### src/rtl/led_pwm_fader.sv
// rtl/led_pwm_fader.sv - PWM dimmer for five LEDs with optional duty ramping
//
// A prescaler divides clk into PWM ticks. An 8-bit PWM counter advances on
// each tick, so one PWM period spans 256 ticks. The duty level only changes
// at the period boundary: it moves toward the brightness-derived target,
// either by FADE_STEP per period (FADE_EN=1) or in one jump (FADE_EN=0).
//
// Ports:
//   clk          system clock, all state on the rising edge
//   rst_n        asynchronous active-low reset
//   led          per-LED enable (5 bits)
//   brightness   brightness level 0..3, mapped to target duty 0/64/128/255
//   led_out      registered PWM-gated LED drive
//   duty         currently applied duty level
//   fading       high while the applied duty differs from the target
//   period_start one-cycle pulse in the cycle after each period boundary

module led_pwm_fader #(
    parameter int PRESCALE  = 390,
    parameter int FADE_EN   = 1,
    parameter int FADE_STEP = 16
) (
    input  logic       clk,
    input  logic       rst_n,
    input  logic [4:0] led,
    input  logic [1:0] brightness,
    output logic [4:0] led_out,
    output logic [7:0] duty,
    output logic       fading,
    output logic       period_start
);

    // Bit 1 of the encoding marks a ramp in progress, so fading is a plain
    // flop bit rather than a decode of the state vector.
    typedef enum logic [1:0] {
        IDLE = 2'b00,
        UP   = 2'b10,
        DOWN = 2'b11
    } state_t;

    localparam logic [15:0] PRESC_MAX = 16'(PRESCALE - 1);
    localparam logic [8:0]  STEP      = 9'(FADE_STEP);

    logic [15:0] presc;
    logic [7:0]  pwm_cnt;
    state_t      state;
    state_t      next_state;

    logic        tick;
    logic        boundary;
    logic        pwm_on;
    logic [7:0]  target;
    logic [7:0]  next_duty;
    logic [8:0]  sum;
    logic [8:0]  diff;

    always_comb begin
        target = 8'd0;
        case (brightness)
            2'd0: target = 8'd0;
            2'd1: target = 8'd64;
            2'd2: target = 8'd128;
            2'd3: target = 8'd255;
            default: target = 8'd0;
        endcase
    end

    assign tick     = (presc == PRESC_MAX);
    assign boundary = tick && (pwm_cnt == 8'hFF);

    // Full scale stays lit across the whole period, including pwm_cnt==255.
    assign pwm_on = (duty == 8'hFF) || (pwm_cnt < duty);

    // The ramp direction is taken from the live target, so a reversal in the
    // middle of a ramp steps away from the current duty rather than snapping.
    // The 9-bit sum/difference keep the clamp free of 8-bit wrap.
    always_comb begin
        sum        = {1'b0, duty} + STEP;
        diff       = {1'b0, duty} - {1'b0, target};
        next_duty  = duty;
        next_state = IDLE;
        if (FADE_EN == 0) begin
            next_duty = target;
        end else if (duty < target) begin
            next_duty = (sum >= {1'b0, target}) ? target : sum[7:0];
        end else if (duty > target) begin
            next_duty = (diff <= STEP) ? target : (duty - STEP[7:0]);
        end
        if (next_duty < target) begin
            next_state = UP;
        end else if (next_duty > target) begin
            next_state = DOWN;
        end
    end

    always_ff @(posedge clk or negedge rst_n) begin
        if (!rst_n) begin
            presc        <= 16'd0;
            pwm_cnt      <= 8'd0;
            duty         <= 8'd0;
            state        <= IDLE;
            led_out      <= 5'd0;
            period_start <= 1'b0;
        end else begin
            presc        <= tick ? 16'd0 : (presc + 16'd1);
            period_start <= boundary;
            led_out      <= led & {5{pwm_on}};
            if (tick) begin
                pwm_cnt <= pwm_cnt + 8'd1;
            end
            if (boundary) begin
                duty  <= next_duty;
                state <= next_state;
            end
        end
    end

    assign fading = state[1];

endmodule

### config.mk
export PLATFORM = asap7
export DESIGN_NAME = led_pwm_fader
export DESIGN_NICKNAME = d
export VERILOG_FILES = /design/src/rtl/led_pwm_fader.sv
export SDC_FILE = /design/constraint.sdc
export NUM_CORES = 1
export LEC_CHECK = 0
export ABC_AREA = 1
export BUFFER_PORTS_ARGS = -buffer_cell BUFx2_ASAP7_75t_R
export CORE_MARGIN = 2.5
export CORE_UTILIZATION = 50
export CORNER = BC
export DETAILED_ROUTE_END_ITERATION = 7
export PLACE_DENSITY = 0.71
export SYNTH_ARGS = -nofsm -noshare
export SYNTH_HDL_FRONTEND = slang
export SYNTH_SLANG_ARGS = --single-unit
### constraint.sdc
# times in ps, capacitances in fF
create_clock -name clk -period 285 [get_ports clk]
set_clock_uncertainty 20 [all_clocks]
set_input_delay 0 -clock clk [delete_from_list [all_inputs] [get_ports clk]]
set_output_delay 0 -clock clk [all_outputs]
set_load 0.5 [all_outputs]
Yosys cells after proc, flatten, opt, wreduce, memory -nomap -nowiden
Index checks and enable logic that the tools add are counted.

storage, ports and cells
  flip-flop bits (word level) = 40
  input port bits = 9
  output and inout bits = 15
  word-level logic and storage cells = 36

operators by class
  $add $sub $neg = 5
  order comparisons = 7
  equality and inequality tests = 6
  multiplexer cells = 8
  bitwise gates (word level) = 1
  reductions and logical operators = 3

operators by type and width
  kind                     number
  $mux W8                  4
  $pmux W8 S4              1
  $lt A8 B8 Y1             3
  $add A16 B1 Y16 const B  1
  $eq A16 B9 Y1 const B    1
  $eq A8 B8 Y1 const B     2
  $gt A8 B8 Y1             2
  $mux W16                 1
  $add A8 B5 Y9 const B    1
  $ge A9 B8 Y1             1
  $le A9 B5 Y1 const B     1
  $sub A8 B8 Y9            1
  $add A8 B1 Y8 const B    1
  $sub A8 B5 Y8 const B    1
  $and A5 B5 Y5            1
  $eq A2 B2 Y1 const B     2
  $mux W2                  2
  $eq A2 B1 Y1 const B     1
  $logic_not A2 Y1         1
  $logic_and A1 B1 Y1      1
  $logic_or A1 B1 Y1       1

Depth between registers and ports, before layout
Gate-level depths: netlist (run 1).

  word-level depth = 10
  gate-level depth with buffers = 12
  gate-level depth less buffers = 11

Least setup slack after synthesis (run 1)
OpenSTA, ideal clock, no wires.

  path type = reg2reg
  start = reg presc[0]
  end = reg duty[6]
  library setup time = 15.0 ps
  arrival time = 189.9 ps
  data required time = 250.0 ps
  slack = 60.0 ps
  cell stages (with the launch flop) = 11
  cells stage by stage = DFFASRHQNx1 INVx1 AND4x1 NAND2x1 NOR2x1 NAND2x1 NOR2x2 NAND2x2 INVx1 AOI21x1 AOI21x1

on the way
  longest elaborated chain between the ends = 2

RTL lines
  element                 line  text
  start, declared         44    logic [15:0] presc;
  start signal, assigned  105   presc <= tick ? 16'd0 : (presc + 16'd1);
  $eq A16 B9 Y1           68    assign tick = (presc == PRESC_MAX);
  $logic_and A1 B1 Y1     69    assign boundary = tick && (pwm_cnt == 8'hFF);
  end signal, assigned    112   duty <= next_duty;
  end, declared           28    output logic [7:0] duty,

No other way between the ends.
A chain may end at the register's enable or synchronous reset.

Final worst setup path (run 1)
  start = reg duty[7]
  end = reg duty[6]

on the way
  longest elaborated chain between the ends = 5

RTL lines
  element        line  text
  $sub A8 B8 Y9  79    diff = {1'b0, duty} - {1'b0, target};
  $le A9 B5 Y1   87    next_duty = (diff <= STEP) ? target : (duty - STEP[7:0]);
  $mux W8        87
  $mux W8        86    end else if (duty > target) begin
  $mux W8 *      84    end else if (duty < target) begin

Mark *: on every way between the ends. The rest lies on a longest branch, timed or not.

==> results of run 1 <==
## power by group
group	total (mW)	leakage [nW]	switching, mW	internal, mW
clock network	0.119	0.538	0.0651	0.0537
registers	0.125	3.84	0.00248	0.123
logic	0.0730	16.9	0.0403	0.0327
total	0.317	21.3	0.108	0.209
## cell usage in the layout, fill, tap and decap left out, types with 3 or more instances in the layout
master	n
AND2x2	11
AND3x1	7
AND4x1	6
AO21x1	9
AO22x1	3
AOI21x1	19
AOI22x1	3
BUFx2	64
BUFx3	3
DFFASRHQNx1	36
INVx1	33
INVx2	7
NAND2x1	20
NAND2x2	8
NAND3x1	6
NOR2x1	18
NOR3x1	4
OA21x2	5
OAI21x1	6
OR2x2	4
OR3x1	3
TIEHIx1	36
XOR2x2	16
## worst max path at each step
stage	startpoint	endpoint	slack, ps	cells past startpoint
floorplan	presc[0]	duty[6]	60	10
global placement	duty[5]	duty[4]	41	9
detailed placement	duty[5]	duty[4]	40	9
CTS	duty[7]	duty[6]	29	9
global route	duty[7]	duty[6]	19	9
finish	duty[7]	duty[6]	26	9
## per-stage QoR
step	instance area, um^2	power, mW	util (%)	hold slack (ps)
after floorplan	35.7	0.176	-	-36.9
after global placement	38.5	0.190	60.0	-6.78
after detailed placement	38.5	0.190	60.0	-6.72
after CTS	41.8	0.318	65.1	0.504
after global routing	41.8	0.328	65.1	2.17
final	41.8	0.317	65.1	0.979
## sequential cells by signal (all words and copies together), names as in the netlist
name	flops
presc	16
led_out	5
pwm_cnt	8
period_start	1
state	1
duty	5
## final cells by class
| class | count | area [um^2] |
|---|---|---|
| Tie cell | 36 | 1.57 |
| Multi-Input combinational cell | 156 | 17.6 |
| Clock inverter | 1 | 0.0729 |
| Inverter | 42 | 2.07 |
| Timing Repair Buffer | 61 | 4.49 |
| Tap cell | 58 | 1.69 |
| Fill cell | 353 | 22.4 |
| Sequential cell | 36 | 13.6 |
| Clock buffer | 7 | 0.671 |
## logic make-up (layout without fill, tap and decap cells)
logic type                 after synthesis  after routing  share of synthesized area [%]
and+or+nand+nor                         91             91                           27.5
xor gates and xnor gates                18             18                           8.44
adders and majority gates                1              1                          0.384
DFF                                     36             36                           39.9
buffers and inverters                   49            111                           8.40
other                                    1             36                          0.128
AOI/OAI and AO/OA                       46             46                           15.3
## metal layers
layer | vias to the layer above | track usage, % | wire length [um]
M7 | - | 0 | 0
M6 | 0 | 0 | 0
M5 | 0 | 0.976 | 13
M4 | 15 | 1.69 | 50
M3 | 92 | 8.38 | 287
M2 | 1279 | 9.72 | 259
M1 | 921 | - | -
## critical path, delay by kind of cell, from the launching register on
kind	cells	cell delay, ps
compound gates	5	86
flops	1	65
simple gates	3	59
buf+inv	1	15
==> qor.txt, run 1 <==
Final hold vios: 0
CTS sink cnt: 36
Vias per inst: 5.81
Reg-to-reg endpoint: duty[6]
Crit-path slowest cell: DFFASRHQNx1
Max VDD drop: 2.27 mV
Syn avg cell area: 0.141 um^2
Core ar.: 64.3 um^2
WP data required: 293 ps
Final period utilization: 90.9%
Final Setup Violations: 0
Commonest cells in the netlist: DFFASRHQNx1 (36), INVx1 (33), NAND2x1 (20)
Top-count cell post-synth: DFFASRHQNx1
Layout cell share with drive strength beyond 1: 37.5%
Status: completed
Crit path cell chain: NAND2x1 -> NAND2x2 -> OR2x2 -> OAI21x1 -> OAI21x1 -> AOI21x1 -> AOI21x1 -> BUFx2 -> AOI21x1
Fin cells: 397
Rel. slew slack: 62.6%
Die height: 13.3 um
PortBufs: 23
Die Wd: 13.3 um
Fmax: 3.86 GHz
Total global-route track usage: 4.29%
Top Ports: 24
Unrepaired setup endpoints after global routing: no
Gpl congestion: 0.555
Final net count: 347
DRT iter0 DRCs: 25
Largest net degree at the start of global routing: 37
Placement row count: 29
CP most frequent cell: AOI21x1
TritonCTS Buffers: 5
CTS tree: built
Post-CTS Resized: 0
Clock latency on the worst-skew pair: 38 ps
Full die area: 176 um^2
N_diodes: 0
FFs w/ async S/R, synth: 100%
Post-CTS setup buffer count: 0
Max_cap viols: 0
Slew @ Worst Pin: 120 ps
PwrDens: 7580 mW/mm^2
Post-layout min period: 259 ps
H-tree depth: 2
Reg2reg start: duty[7]
Cells after synthesis: 242
Hold Crit Class: in2async
DP Worst Slack: 39.9 ps
Vias in the first global route: 2185
Biggest area consumer among synthesized cells: DFFASRHQNx1
CTS Buffer Depth: 2
Drt drc: 0
First-pass GRT wire length: 1020 um
R2R depth: 9
Synth Cell Area: 34.2 um^2
Seq cells post-synth: 36
Placed wire-length estimate: 445 um
Remaining Overflow, GRT: 0
CP Max Fanout: 7
Worst Slack Setup Final: 26.0 ps
ANT nets after route: 0
Setup tns final: 0 ps
Seq/Total Area, Yosys: 39.9%
Setup CP Type: reg2reg
LEAKAGE: 21.3 nW
Root buffer cell: BUFx2
Dpl cells: 354
Top_reg_cell synth: DFFASRHQNx1
Synth top area share: 39.9%
Area Growth Syn to Fin: 22.4%
Synth area leaders: DFFASRHQNx1 (40%), XOR2x2 (7.5%), AOI21x1 (6.5%), NAND2x1 (5.1%), NOR2x1 (4.6%)
Initial Utilization: 53.2%
CP endpoint kind: flip-flop
Startpoint Class: flip-flop
Wire per inst: 1.54 um
CP Data Arrival Time: 267 ps
Synth unique cells: 30
FF-to-FF setup slack: 26 ps
Synth Warn #: 1
Max Transition Viols Final: 0
Drt first pass iters: 4
Total routed wirelength: 611 um
CTS clk-pin slew, worst paths: 26 ps
Hold buffer count at CTS: 35
Max incr delay on CP: 65 ps
Vias: 2307
Note: power is estimated with default switching activity, not from simulation.
==> run 2: changes to the inputs <==
==> constraint.sdc (replaced) <==
# times in ps, capacitances in fF
create_clock -name clk -period 285 [get_ports clk]
set_clock_uncertainty 20 [all_clocks]
set_input_delay 28.5 -clock clk [delete_from_list [all_inputs] [get_ports clk]]
set_output_delay 28.5 -clock clk [all_outputs]
set_load 0.5 [all_outputs]
==> qor.txt, run 2 (same netlist as run 1, synthesis figures left out) <==
Status: completed
Drt first pass iters: 4
Remaining Overflow, GRT: 0
Vias in the first global route: 2023
Vias: 2190
N_diodes: 0
Crit-path slowest cell: DFFASRHQNx1
Post-DP Area: 38.5 um^2
Largest regs: presc: 16 flops, pwm_cnt: 8 flops
Max VDD drop: 2.26 mV
Final net count: 326
Final Hold Slack: 2.35 ps
Hold Crit Class: in2reg
Dpl cells: 354
Post-layout min period: 247 ps
Post-CTS setup buffer count: 0
Fin cells: 376
Layout cell share with drive strength beyond 1: 33.3%
Top Ports: 24
Total routed wirelength: 570 um
CTS tree: built
Final hold vios: 0
Startpoint Class: flip-flop
Crit path cell chain: NOR2x2 -> AOI21x1 -> NOR2x1 -> NAND2x1 -> AOI21x1 -> NAND2x2 -> NAND2x2 -> AO21x1 -> AOI21x1
Slew @ Worst Pin: 115 ps
Commonest non-fill, non-tap cell in the layout: BUFx2
First-pass GRT wire length: 948 um
Die height: 13.3 um
TritonCTS Buffers: 5
PwrDens: 7660 mW/mm^2
Area Growth Syn to Fin: 17.9%
Clock latency on the worst-skew pair: 38 ps
CTS sink cnt: 36
R2R depth: 9
Largest register FFs: 16
Vias per inst: 5.82
Drt drc: 0
Setup tns final: 0 ps
Commonest cells after routing, fill and taps aside: BUFx2 (43), DFFASRHQNx1 (36), TIEHIx1 (36)
Unrepaired setup endpoints after global routing: no
Max_cap viols: 0
Placed wire-length estimate: 445 um
ANT nets after route: 0
Final period utilization: 86.7%
Max Transition Viols Final: 0
Max incr delay on CP: 66 ps
Hold Crit Depth: 4
Placement row count: 29
Total global-route track usage: 4.00%
Post-CTS Resized: 0
CP Max Fanout: 8
Fill cells: 360
CP Data Arrival Time: 255 ps
Worst Slack Setup Final: 37.9 ps
CP endpoint kind: flip-flop
Final instance area: 40.3 um^2
Fin util: 62.7%
Overall power: 0.309 mW
Core ar.: 64.3 um^2
CTS Buffer Depth: 2
LEAKAGE: 20.3 nW
Wire per inst: 1.52 um
Initial Utilization: 53.2%
PortBufs: 23
WP data required: 293 ps
Rel. slew slack: 63.9%
H-tree depth: 2
Full die area: 176 um^2
DRT iter0 DRCs: 55
Gpl congestion: 0.555
Root buffer cell: BUFx2
Die Wd: 13.3 um
Final Setup Violations: 0
Fmax: 4.05 GHz
DP Worst Slack: 39.9 ps
Largest net degree at the start of global routing: 35
Most flops, register: presc
CP most frequent cell: AOI21x1
Setup CP Type: reg2reg
CTS clk-pin slew, worst paths: 26 ps
## run 2: cell count changes in the layout (fill, tap and decap cells not counted), sizes merged
cell,previous run,this run
BUF,68,47
## run 2: worst paths after layout
check / slack (ps) / end / from
max: 38 / duty[4] / duty[5]
min: 2 / led_out[2] / led[2]
max reg2reg: 38 / duty[4] / duty[5]
min reg2reg: 19 / pwm_cnt[3] / pwm_cnt[3]
max in group asynchronous: 188 / presc[3] / rst_n
min in group asynchronous: 5 / presc[6] / rst_n
## run 2: cell type report
| class | count | area (um^2) | area share, % |
|---|---|---|---|
| Tie cell | 36 | 1.57 | 3.91 |
| Clock buffer | 7 | 0.671 | 1.66 |
| Tap cell | 58 | 1.69 | 4.20 |
| Multi-Input combinational cell | 156 | 17.6 | 43.7 |
| Clock inverter | 1 | 0.0729 | 0.181 |
| Inverter | 42 | 2.07 | 5.14 |
| Timing Repair Buffer | 40 | 2.96 | 7.34 |
| Sequential cell | 36 | 13.6 | 33.9 |
## run 2: repair_timing
action	CTS	global route
hold buffers	13	1
endpoints found under the hold margin	41	1
setup endpoints to repair	0	0
## run 2: critical path: cells and delay by family, from the launching register on
kind | cells | cell delay, ps
AO/OA/AOI/OAI | 4 | 69
flip-flops | 1 | 66
AND/OR/NAND/NOR | 5 | 78
## run 2: report_power, final
| part | internal, mW | switching [mW] | leakage, nW |
|---|---|---|---|
| registers | 0.123 | 0.00246 | 3.84 |
| clock network | 0.0537 | 0.0650 | 0.538 |
| logic | 0.0271 | 0.0379 | 16.0 |
## run 2: per-layer routing
| layer | wire length [um] | GRT usage, % |
|---|---|---|
| M7 | 0 | 0 |
| M6 | 0 | 0 |
| M5 | 11 | 0.908 |
| M4 | 49 | 1.69 |
| M3 | 257 | 7.27 |
| M2 | 251 | 9.58 |
==> run 3: changes to the inputs <==
==> constraint.sdc (replaced) <==
# times in ps, capacitances in fF
create_clock -name clk -period 285 [get_ports clk]
set_clock_uncertainty 20 [all_clocks]
set_input_delay 42.75 -clock clk [delete_from_list [all_inputs] [get_ports clk]]
set_output_delay 42.75 -clock clk [all_outputs]
set_load 0.5 [all_outputs]
==> qor.txt, run 3 (same netlist as run 1, synthesis figures left out) <==
Status: completed
Largest net degree at the start of global routing: 37
Full die area: 176 um^2
Layout cell share with drive strength beyond 1: 31.4%
Max incr delay on CP: 66 ps
Hold Crit Class: in2async
Total routed wirelength: 582 um
CP most frequent cell: AOI21x1
Max_cap viols: 0
CTS sink cnt: 36
Post-layout min period: 249 ps
Crit path cell chain: NOR2x2 -> AOI21x1 -> NOR2x1 -> NAND2x1 -> AOI21x1 -> NAND2x2 -> NAND2x2 -> AO21x1 -> AOI21x1
Final instance area: 39.6 um^2
CTS clk-pin slew, worst paths: 23 ps
CP endpoint kind: flip-flop
LEAKAGE: 19.9 nW
Startpoint Class: flip-flop
Die Wd: 13.3 um
Clock latency on the worst-skew pair: 38 ps
Gpl congestion: 0.578
Most flops, register: presc
Max Transition Viols Final: 0
PwrDens: 7490 mW/mm^2
Final period utilization: 87.4%
CTS Buffer Depth: 2
Largest register FFs: 16
ANT nets after route: 0
Core ar.: 64.3 um^2
Drt first pass iters: 2
Post-DP Area: 38.5 um^2
Remaining Overflow, GRT: 0
Final hold vios: 0
Final Setup Violations: 0
N_diodes: 0
Fin util: 61.6%
Root buffer cell: BUFx2
WP data required: 292 ps
PortBufs: 23
First-pass GRT wire length: 1010 um
Placed wire-length estimate: 464 um
Dpl cells: 354
DR top layer: M5
Total global-route track usage: 4.27%
Placement row count: 29
Slew @ Worst Pin: 115 ps
Max VDD drop: 1.99 mV
H-tree depth: 2
Area Growth Syn to Fin: 15.8%
Unrepaired setup endpoints after global routing: no
CP Data Arrival Time: 256 ps
Crit-path slowest cell: DFFASRHQNx1
Largest regs: presc: 16 flops, pwm_cnt: 8 flops
Final net count: 317
Vias per inst: 5.93
TritonCTS Buffers: 5
CP Max Fanout: 8
M3 WL: 273 um
Die height: 13.3 um
Vias in the first global route: 2048
Routed length on M4: 43 um
Initial Utilization: 53.2%
Setup CP Type: reg2reg
DRT iter0 DRCs: 49
Vias: 2175
Fmax: 4.01 GHz
Commonest cells after routing, fill and taps aside: DFFASRHQNx1 (36), TIEHIx1 (36), BUFx2 (35)
Top Ports: 24
Fin cells: 367
R2R depth: 9
Wire per inst: 1.59 um
DRT M2 WL: 251 um
Drt drc: 0
Setup tns final: 0 ps
Post-CTS setup buffer count: 0
CTS tree: built
Rel. slew slack: 64.0%
Overall power: 0.296 mW
-- run 3: path summary, 6_finish.rpt --
path / slack (ps) / from / end
min in group clk: 6 / led[0] / led_out[0]
setup / recovery: 36 / duty[5] / duty[4]
max in group asynchronous: 218 / rst_n / pwm_cnt[5]
hold / removal: 1 / rst_n / presc[5]
setup reg to reg: 36 / duty[5] / duty[4]
hold reg to reg: 20 / pwm_cnt[3] / pwm_cnt[3]
-- run 3: where the power goes --
group	total, mW	switching (mW)	leakage (nW)	internal (mW)
registers	0.125	0.00240	3.84	0.123
clock network	0.109	0.0607	0.457	0.0482
logic	0.0625	0.0374	15.6	0.0250
-- run 3: repair_timing --
| item | in CTS | in global routing |
|---|---|---|
| hold buffers | 5 | 0 |
| endpoints found under the hold margin | 5 | 0 |
| resized for setup | 0 | 0 |
-- run 3: layer usage --
metal	GRT usage, %	up-vias
M4	1.67	13
M7	0	-
M6	0	0
M3	7.98	92
M1	-	861
M2	10.0	1209
M5	1.04	0
-- run 3: per-stage QoR --
step           hold WS (ps)  worst slack (ps)
6_report               1.42              35.9
5_1_grt                2.27              25.8
4_1_cts                3.79              35.6
3_5_place_dp           19.8              37.4
3_3_place_gp           18.5              39.8
2_1_floorplan          5.85              60.0
-- run 3: area by class of cell --
cell class                 count  area, um^2
clock buffer                   8       0.685
fill                         363        24.7
inverter                      42        2.07
multi-input combinational    156        17.6
sequential                    36        13.6
tap                           58        1.69
tie                           36        1.57
timing repair buffer          31        2.30
-- run 3: critical path, delay by kind of cell, from the launching register on --
| family | cells | cell delay (ps) |
|---|---|---|
| compound gates | 4 | 70 |
| flops | 1 | 66 |
| simple gates | 5 | 78 |
